--- src/rtl/wb_commit_tracer_pkg.sv ---
// trace_pkg: commit record layout and shared constants for the write-back tracer.
// Records carry TRACE_SEQ_W sequence bits; narrower tracers zero-extend into the field.
package trace_pkg;
    localparam int TRACE_DEPTH = 16;
    localparam int TRACE_SEQ_W = 16;
    localparam logic [4:0] REG_ZERO = 5'd0;

    typedef struct packed {
        logic [TRACE_SEQ_W-1:0] seq;
        logic [4:0]             dest;
        logic [31:0]            data;
    } commit_rec_t;
endpackage

--- src/rtl/wb_commit_tracer_if.sv ---
// wb_commit_tracer_if: write-back tap, commit stream and shadow read port of the tracer.
interface wb_commit_tracer_if #(
    parameter int DEPTH  = 16,
    parameter int SEQ_W  = 16,
    parameter int DROP_W = 8
);
    logic                   wwreg;
    logic [4:0]             wdestReg;
    logic [31:0]            wbData;
    logic                   cm_ready;
    logic                   cm_valid;
    logic [SEQ_W-1:0]       cm_seq;
    logic [4:0]             cm_dest;
    logic [31:0]            cm_data;
    logic [$clog2(DEPTH):0] count;
    logic                   overflow;
    logic [DROP_W-1:0]      drop_cnt;
    logic [4:0]             shadow_addr;
    logic [31:0]            shadow_data;

    modport master (
        output wwreg, wdestReg, wbData, cm_ready, shadow_addr,
        input  cm_valid, cm_seq, cm_dest, cm_data, count, overflow, drop_cnt, shadow_data
    );

    modport slave (
        input  wwreg, wdestReg, wbData, cm_ready, shadow_addr,
        output cm_valid, cm_seq, cm_dest, cm_data, count, overflow, drop_cnt, shadow_data
    );
endinterface

--- src/rtl/wb_commit_tracer_fifo.sv ---
// commit_fifo: synchronous show-ahead FIFO of commit records; a pop frees room for a
// push in the same cycle even when full.
module commit_fifo
    import trace_pkg::*;
#(
    parameter int DEPTH = TRACE_DEPTH
) (
    input  logic                   clk,
    input  logic                   rst,
    input  logic                   i_push,
    input  commit_rec_t            i_rec,
    input  logic                   i_pop,
    output commit_rec_t            o_head,
    output logic                   o_full,
    output logic                   o_empty,
    output logic [$clog2(DEPTH):0] o_count
);
    localparam int AW = $clog2(DEPTH);

    commit_rec_t r_mem [DEPTH];
    logic [AW-1:0] r_rd;
    logic [AW-1:0] r_wr;
    logic [AW:0]   r_count;
    logic          w_pop;
    logic          w_push;

    assign o_empty = (r_count == '0);
    assign o_full  = (r_count == (AW+1)'(DEPTH));
    assign w_pop   = i_pop && !o_empty;
    assign w_push  = i_push && (!o_full || w_pop);
    assign o_head  = r_mem[r_rd];
    assign o_count = r_count;

    always_ff @(posedge clk) begin
        if (rst) begin
            r_rd    <= '0;
            r_wr    <= '0;
            r_count <= '0;
        end else begin
            if (w_push) r_wr <= r_wr + 1'b1;
            if (w_pop) r_rd <= r_rd + 1'b1;
            r_count <= r_count + (AW+1)'(w_push) - (AW+1)'(w_pop);
        end
    end

    // storage needs no reset: the pointers alone define which entries are live
    always_ff @(posedge clk) begin
        if (w_push && !rst) r_mem[r_wr] <= i_rec;
    end
endmodule

--- src/rtl/wb_commit_tracer.sv ---
// wb_commit_tracer: passive write-back monitor logging register commits into a
// show-ahead FIFO with drop accounting, plus a shadow register file.
module wb_commit_tracer
    import trace_pkg::*;
#(
    parameter int DEPTH  = TRACE_DEPTH,
    parameter int SEQ_W  = TRACE_SEQ_W,
    parameter int DROP_W = 8
) (
    input logic              clk,
    input logic              rst,
    wb_commit_tracer_if.slave bus
);
    logic [SEQ_W-1:0]       r_seq;
    logic                   r_overflow;
    logic [DROP_W-1:0]      r_drop;
    logic [31:0]            r_shadow [32];
    logic                   w_commit;
    logic                   w_pop;
    logic                   w_drop;
    logic                   w_full;
    logic                   w_empty;
    logic [$clog2(DEPTH):0] w_count;
    commit_rec_t            w_rec;
    commit_rec_t            w_head;

    assign w_commit = bus.wwreg && (bus.wdestReg != REG_ZERO);
    assign w_pop    = bus.cm_ready && !w_empty;
    assign w_drop   = w_commit && w_full && !w_pop;
    assign w_rec    = '{seq: TRACE_SEQ_W'(r_seq), dest: bus.wdestReg, data: bus.wbData};

    commit_fifo #(.DEPTH(DEPTH)) u_fifo (
        .clk     (clk),
        .rst     (rst),
        .i_push  (w_commit),
        .i_rec   (w_rec),
        .i_pop   (bus.cm_ready),
        .o_head  (w_head),
        .o_full  (w_full),
        .o_empty (w_empty),
        .o_count (w_count)
    );

    assign bus.cm_valid    = !w_empty;
    assign bus.cm_seq      = w_head.seq[SEQ_W-1:0];
    assign bus.cm_dest     = w_head.dest;
    assign bus.cm_data     = w_head.data;
    assign bus.count       = w_count;
    assign bus.overflow    = r_overflow;
    assign bus.drop_cnt    = r_drop;
    assign bus.shadow_data = r_shadow[bus.shadow_addr];

    // entry 0 is never written by a commit, so it keeps its reset value of zero
    always_ff @(posedge clk) begin
        if (rst) begin
            r_seq      <= '0;
            r_overflow <= 1'b0;
            r_drop     <= '0;
            for (int i = 0; i < 32; i++) r_shadow[i] <= '0;
        end else begin
            if (w_commit) begin
                r_seq                  <= r_seq + 1'b1;
                r_shadow[bus.wdestReg] <= bus.wbData;
            end
            if (w_drop) begin
                r_overflow <= 1'b1;
                if (r_drop != '1) r_drop <= r_drop + 1'b1;
            end
        end
    end
endmodule
--- src/flat_wrapper.sv ---
// flat-port wrapper written by rule: the top's interface ports become plain ports
module wb_commit_tracer_flat import trace_pkg::*;
#(
    parameter int DEPTH  = TRACE_DEPTH,
    parameter int SEQ_W  = TRACE_SEQ_W,
    parameter int DROP_W = 8
)
  (clk, rst, bus_wwreg, bus_wdestReg, bus_wbData, bus_cm_ready, bus_shadow_addr, bus_cm_valid, bus_cm_seq, bus_cm_dest, bus_cm_data, bus_count, bus_overflow, bus_drop_cnt, bus_shadow_data);
  wb_commit_tracer_if #(.DEPTH(DEPTH), .SEQ_W(SEQ_W), .DROP_W(DROP_W)) bus_i ();
  input logic clk;
  input logic rst;
  input wire logic [$bits(bus_i.wwreg)-1:0] bus_wwreg;
  input wire logic [$bits(bus_i.wdestReg)-1:0] bus_wdestReg;
  input wire logic [$bits(bus_i.wbData)-1:0] bus_wbData;
  input wire logic [$bits(bus_i.cm_ready)-1:0] bus_cm_ready;
  input wire logic [$bits(bus_i.shadow_addr)-1:0] bus_shadow_addr;
  output wire logic [$bits(bus_i.cm_valid)-1:0] bus_cm_valid;
  output wire logic [$bits(bus_i.cm_seq)-1:0] bus_cm_seq;
  output wire logic [$bits(bus_i.cm_dest)-1:0] bus_cm_dest;
  output wire logic [$bits(bus_i.cm_data)-1:0] bus_cm_data;
  output wire logic [$bits(bus_i.count)-1:0] bus_count;
  output wire logic [$bits(bus_i.overflow)-1:0] bus_overflow;
  output wire logic [$bits(bus_i.drop_cnt)-1:0] bus_drop_cnt;
  output wire logic [$bits(bus_i.shadow_data)-1:0] bus_shadow_data;
  assign bus_i.wwreg = bus_wwreg;
  assign bus_i.wdestReg = bus_wdestReg;
  assign bus_i.wbData = bus_wbData;
  assign bus_i.cm_ready = bus_cm_ready;
  assign bus_i.shadow_addr = bus_shadow_addr;
  assign bus_cm_valid = bus_i.cm_valid;
  assign bus_cm_seq = bus_i.cm_seq;
  assign bus_cm_dest = bus_i.cm_dest;
  assign bus_cm_data = bus_i.cm_data;
  assign bus_count = bus_i.count;
  assign bus_overflow = bus_i.overflow;
  assign bus_drop_cnt = bus_i.drop_cnt;
  assign bus_shadow_data = bus_i.shadow_data;
  wb_commit_tracer #(.DEPTH(DEPTH), .SEQ_W(SEQ_W), .DROP_W(DROP_W)) u_core (.clk(clk), .rst(rst), .bus(bus_i));
endmodule
--- config.mk ---
export PLATFORM = asap7
export DESIGN_NAME = wb_commit_tracer_flat
export DESIGN_NICKNAME = d
export VERILOG_FILES = /design/src/rtl/wb_commit_tracer_pkg.sv /design/src/rtl/wb_commit_tracer_if.sv /design/src/rtl/wb_commit_tracer_fifo.sv /design/src/rtl/wb_commit_tracer.sv /design/src/flat_wrapper.sv
export SDC_FILE = /design/constraint.sdc
export NUM_CORES = 2
export LEC_CHECK = 0
export BUFFER_PORTS_ARGS = -buffer_cell BUFx4_ASAP7_75t_R
export CAP_MARGIN = 15
export CELL_PAD_IN_SITES_DETAIL_PLACEMENT = 1
export CELL_PAD_IN_SITES_GLOBAL_PLACEMENT = 2
export CORE_MARGIN = 1
export CORE_UTILIZATION = 46
export CORNER = WC
export CTS_CLUSTER_SIZE = 8
export DETAILED_ROUTE_END_ITERATION = 12
export GPL_TIMING_DRIVEN = 0
export PLACE_DENSITY = 0.95
export RECOVER_POWER = 25
export SYNTH_ARGS = -nofsm -noshare
export SYNTH_HDL_FRONTEND = slang
export SYNTH_HIERARCHICAL = 1
export SYNTH_MINIMUM_KEEP_SIZE = 0
export SYNTH_SLANG_ARGS = --single-unit
--- constraint.sdc ---
# times in ps, capacitances in fF
create_clock -name clk -period 980 [get_ports clk]
set_clock_uncertainty 5 [all_clocks]
set_input_delay 49 -clock clk [delete_from_list [all_inputs] [get_ports clk]]
set_output_delay 49 -clock clk [all_outputs]
set_load 5 [all_outputs]
After elaboration in Yosys (flattened, before gate mapping). Memory sizes are Yosys's and may differ from the RTL's. A register that Yosys moved wholly into a read port is not among the register bits. Index checks and enable logic that the tools add are counted.

Memory bits (writable): 1872. Input port bits: 46. Output and inout bits: 100. Memories: 2. Logic and storage cells: 43. Register bits: 38.

Memories: u_core.r_shadow (words 32, bits a word 32, rd ports 1, clocked after memory_dff 0, write ports 32, line wb_commit_tracer.sv:17) `logic [31:0] r_shadow [32];`; u_core.u_fifo.r_mem (words 16, bits a word 53, rd ports 1, clocked after memory_dff 1, write ports 1, line wb_commit_tracer_fifo.sv:20) `commit_rec_t r_mem [DEPTH];`.

$add $sub $neg: 6. Equal/unequal tests: 2. Multiplexer cells: 12. Reduce and logical (&&, ||, !) cells: 15.

Operators by type and width (number): $mux 32 (1); $reduce_or 32->1 (1); $add 16x1->16 const B (1); $add 4x1->4 const B (2); $add 8x1->8 const B (1); $mux 1 (8); $mux 4 (2); $ne 8x8->1 const B (1); $logic_and 1x1->1 (6); $add 5x1->5 (1); $eq 5x5->1 const B (1); $logic_not 5->1 (1); $mux 5 (1); $reduce_bool 5->1 (1); $sub 5x1->5 (1); $logic_not 1->1 (4); $reduce_and 2->1 (1); $logic_or 1x1->1 (1).

Logic depth before layout (Yosys ltp).
Word-level depth: 8. Depth in mapped cells: 12.

Hierarchy. Netlist, hierarchy kept.

By module, submodules not included: wb_commit_tracer (area an instance 731.537 um^2, sequential area each 296.557 um^2, instances 1, cells each 5221); commit_fifo (area an instance 603.320 um^2, sequential area each 252.234 um^2, instances 1, cells each 4787).

Worst setup path before layout. No wires, ideal clock.

Kind: in2reg. From: input port bus_wdestReg[1]. To: register u_core.u_fifo.r_count[4] (netlist: u_core/u_fifo/o_count[4]). Path slack: 414.0 ps. Data required time: 946.7 ps. Stages on the path: 12. Library setup time: 28.3 ps. Arrival time: 532.7 ps. Cells stage by stage: BUFx3 > NOR2x1 > AO21x1 > INVx2 > BUFx2 > XOR2x2 > NAND2x1 > FAx1 > INVx1 > OR4x1 > AOI21x1 > OA21x2.

Longest elaborated chain between the ends: 5.

RTL lines: start: declaration (line flat_wrapper.sv:13) `input wire logic [$bits(bus_i.wdestReg)-1:0] bus_wdestReg;`; $reduce_bool 5->1 (line wb_commit_tracer.sv:27) `assign w_commit = bus.wwreg && (bus.wdestReg != REG_ZERO);`; $logic_and 1x1->1 (line wb_commit_tracer.sv:27); via u_core.w_commit (line wb_commit_tracer.sv:18) `logic w_commit;`; $logic_and 1x1->1 (line wb_commit_tracer_fifo.sv:30) `assign w_push = i_push && (!o_full || w_pop);`; $add 5x1->5 (line wb_commit_tracer_fifo.sv:42) `r_count <= r_count + (AW+1)'(w_push) - (AW+1)'(w_pop);`; $sub 5x1->5 (line wb_commit_tracer_fifo.sv:42); end signal: assignment (line wb_commit_tracer_fifo.sv:42); end: declaration (line wb_commit_tracer_fifo.sv:23) `logic [AW:0] r_count;`.

The timed path passes the listed nets, and every way through them passes these cells. A chain may end at the register's enable or synchronous reset.

==> run_results.csv <==
group,metric,value,unit
pwr,leakage,21700,nW
clock_network,cts-root-buf,"BUFx16f",
worst_hold_path,hold_depth,6,
route,wl_m2,14.9,mm
global_route,grt_overflow_total,0,
worst_setup_path,start_kind,"flip-flop",
clock_network,clk_pin_slew,15,ps
pwr,clkPwrFrac,48.1,%
finish,antenna_cells,0,
place,gp_congestion,0.685,
pwr,sw_frac_of_total,25.4,%
finish,fin_util,51.7,%
clock_network,cts_hold_buf,84,
worst_setup_path,crit_fanout,10,
finish,drive_above_1_share,37.6,%
finish,syn2layout_area_growth,12.0,%
die,ios,146,
timing,holdWs,26.6,ps
synth,yosysUniqueCellTypes,43,
worst_setup_path,cp_top_family,"buffers and inverters",
place,dpl_worst_slack,153,ps
worst_setup_path,cp.depth,7,
worst_setup_path,path_cells,"INVx1 > BUFx2 > BUFx2 > OA211x2 > OA33x2 > AND2x2 > BUFx4",
timing,fin_setup_tns,0,ps
route,drt-pass1-iter-count,9,
die,initial_core_util,46.1,%
die,rows,199,
clock_network,cts_tree,"done",
synth,postSynthAreaPerCell,0.133,um^2
clock_network,post_cts_resized,0,
pwr,power_density,4210,nW/um^2
die,dieArea,3120,um^2
route,wl,49.2,mm
timing,period_minus_slack,866,ps
pwr,p_switching,0.00160,W
finish,n_fill_cell,17900,
global_route,grt_usage,18.0,%
route,via_per_inst,9.60,
pwr,p_seq_share,32.9,%
route,dr_wl_m4,6.83,mm
synth,ys_warn_count,34,
worst_setup_path,critPathKind,"flip-flop to output pin",
timing,slew_headroom,14.8,%
synth,yosysSeqAreaShare,41.1,%
timing,maxSlewViolCount,0,
route,wl_m3,24.4,mm
global_route,grt_max_degree,13,
clock_network,cts_buffers,273,
finish,final_common_cell,"DFFHQNx1",
finish,final_cell_mix,"1,882 x DFFHQNx1, 1,147 x BUFx2, 1,004 x OAI21x1",
run_status,outcome,"finished, final reports clean",
place,dp_cells,10700,
worst_setup_path,cp_slowest_stage_delay,131,ps
run,drv_cap,0,
route,drc_errors,0,
synth,syn_inst,10000,
worst_setup_path,arrival,812,ps
place,port_buffers,142,
route,vias,107000,
timing,finalSetupViolCount,0,
route,drtAntennaViolNets,0,
clock_network,cts_buffer_depth,4,
die,die_y,55.9,um
route,drt-wirelength-per-cell,4.42,um
clock_network,clock_latency,170,ps
pwr,comb_power_share,19.0,%
synth,yosys_register_bits,1882,
worst_setup_path,reg2reg_depth,7,
clock_network,cts_setup_buffers,0,
global_route,grt_pass1_vias,94600,
global_route,grt_pass1_wl,66.4,mm
worst_setup_path,path_buf_inv,4,
die,core,2890,um^2
worst_setup_path,ff2ff_setup_slack,342,ps
timing,setup_slack,114,ps
timing,fin_crit_sh,88.4,%
timing,max_freq,1.15,GHz
finish,fin_nets,10600,
finish,fin_cells,11100,
clock_network,htree_levels,5,
timing,hold_violations,0,
pwr,p_int,0.00468,W
synth,synth_area,1330,um^2
worst_hold_path,hold_class,"input pin to flip-flop",
synth,synth_fp_nets,10100,
route,first_iter_violations,2648,
timing,worst_pin_slew,273,ps
worst_setup_path,crit_required,926,ps
die,die_w,55.9,um
timing,rsz0062_at_grt,"no",
pwr,vdd_ir_drop_max,2.42,mV
worst_setup_path,critPathSlowestCell,"DFFHQNx1",
worst_setup_path,crit_top_cell,"BUFx2",
clock_network,clock_sinks,1882,
worst_setup_path,critPathCaptureType,"output pin",
place,dp_hpwl,35.7,mm
[per-layer routing]
| layer | part of all wire [%] | GRT usage (%) | vias up |
|---|---|---|---|
| M4 | 14 | 6.66 | 1460 |
| M6 | 0.13 | 0.0779 | 36 |
| M3 | 50 | 38.3 | 8945 |
| M7 | 0.36 | 0.531 | - |
| M5 | 5.9 | 6.75 | 73 |
| M2 | 30 | 35.9 | 60200 |
| M1 | - | - | 36100 |
[through the flow]
step,area [um^2],power [W]
2_1_floorplan,1330,0.00297
3_3_place_gp,1370,0.00327
3_5_place_dp,1370,0.00328
4_1_cts,1500,0.00627
5_1_grt,1500,0.00639
6_report,1500,0.00630
[final timing paths]
kind                                       startpoint                    endpoint
worst max-delay path                        flip-flop              bus_cm_data[3]
worst min-delay path                     bus_cm_ready    u_core/u_fifo/o_count[0]
worst max register to register  u_core/u_fifo/r_wr[0]  u_core/u_fifo/r_mem[4][36]
worst min register to register    u_core/bus.overflow         u_core/bus.overflow
[sequential cells by signal, summed over array words and instances, names as in the netlist, named ones only]
register and count:
u_core/bus.drop_cnt 8, u_core/bus.overflow 1, u_core/r_seq 16, u_core/r_shadow 992
u_core/u_fifo/o_count 5, u_core/u_fifo/r_mem 848, u_core/u_fifo/r_rd 4, u_core/u_fifo/r_wr 4
[power by group through the flow]
stage | clock, W | sequential [W] | combinational (W)
after floorplan | 0 | 0.00211 | 0.000858
after CTS | 0.00302 | 0.00207 | 0.00118
final | 0.00303 | 0.00207 | 0.00120
after global routing | 0.00309 | 0.00208 | 0.00122
after global placement | 0 | 0.00212 | 0.00115
after detailed placement | 0 | 0.00212 | 0.00116
[final cells by class]
cell class                      count  area (um^2)  area share [%]
Clock buffer                      279          118            7.90
Inverter                          811         35.5            2.37
Clock inverter                     23         6.63           0.444
Timing Repair Buffer              226         20.6            1.38
Tap cell                          599         17.5            1.17
Sequential cell                  1882          549            36.7
Buffer                           1174         89.2            5.97
Multi-Input combinational cell   6141          659            44.1
[worst register-to-register path, stage by stage, from the launching register on]
cell      delay (ps)
DFFHQNx1          72
BUFx2             47
AND2x2            40
BUFx3             58
AND5x2           105
NAND2x1          143
BUFx2             95
AO21x1            46
[Yosys cell counts, drive strengths merged]
cell / instances / area, um^2
OA211: 545 / 63.6
XOR2: 2 / 0.321
NOR2: 10 / 0.875
AO21: 1079 / 96.6
OA33: 106 / 15.5
AO221: 92 / 13.4
FA: 1 / 0.204
NAND3: 7 / 1.52
AND3: 142 / 12.4
XNOR2: 17 / 2.73
AND4: 402 / 41.0
INV: 811 / 35.5
AND2: 302 / 26.5
NAND2: 560 / 50.3
OA31: 13 / 2.84
AND5: 10 / 1.52
AOI221: 72 / 14.7
OR5: 10 / 1.17
OA21: 1002 / 102
AOI22: 66 / 9.62
AOI21: 420 / 49.0
AO32: 22 / 2.57
OAI21: 1004 / 117
AO211: 2 / 0.467
OR4: 19 / 1.94
NOR3: 6 / 1.09
DFFHQN: 1882 / 549
AO31: 50 / 11.7
AOI211: 42 / 7.35
OR2: 64 / 5.60
OR3: 74 / 6.47
BUF: 1174 / 90.3
[kinds of logic (layout without fill, tap and decap cells)]
group	count (synthesis)	after routing	synth area share [%]
DFF	1882	1882	41.1
adders and majority gates	1	1	0.0153
buffers and inverters	1985	2513	9.43
and+or+nand+nor	1606	1606	11.3
xor gates and xnor gates	19	19	0.228
AOI/OAI and AO/OA	4515	4515	38.0
Power figures use the tool's default switching activity.
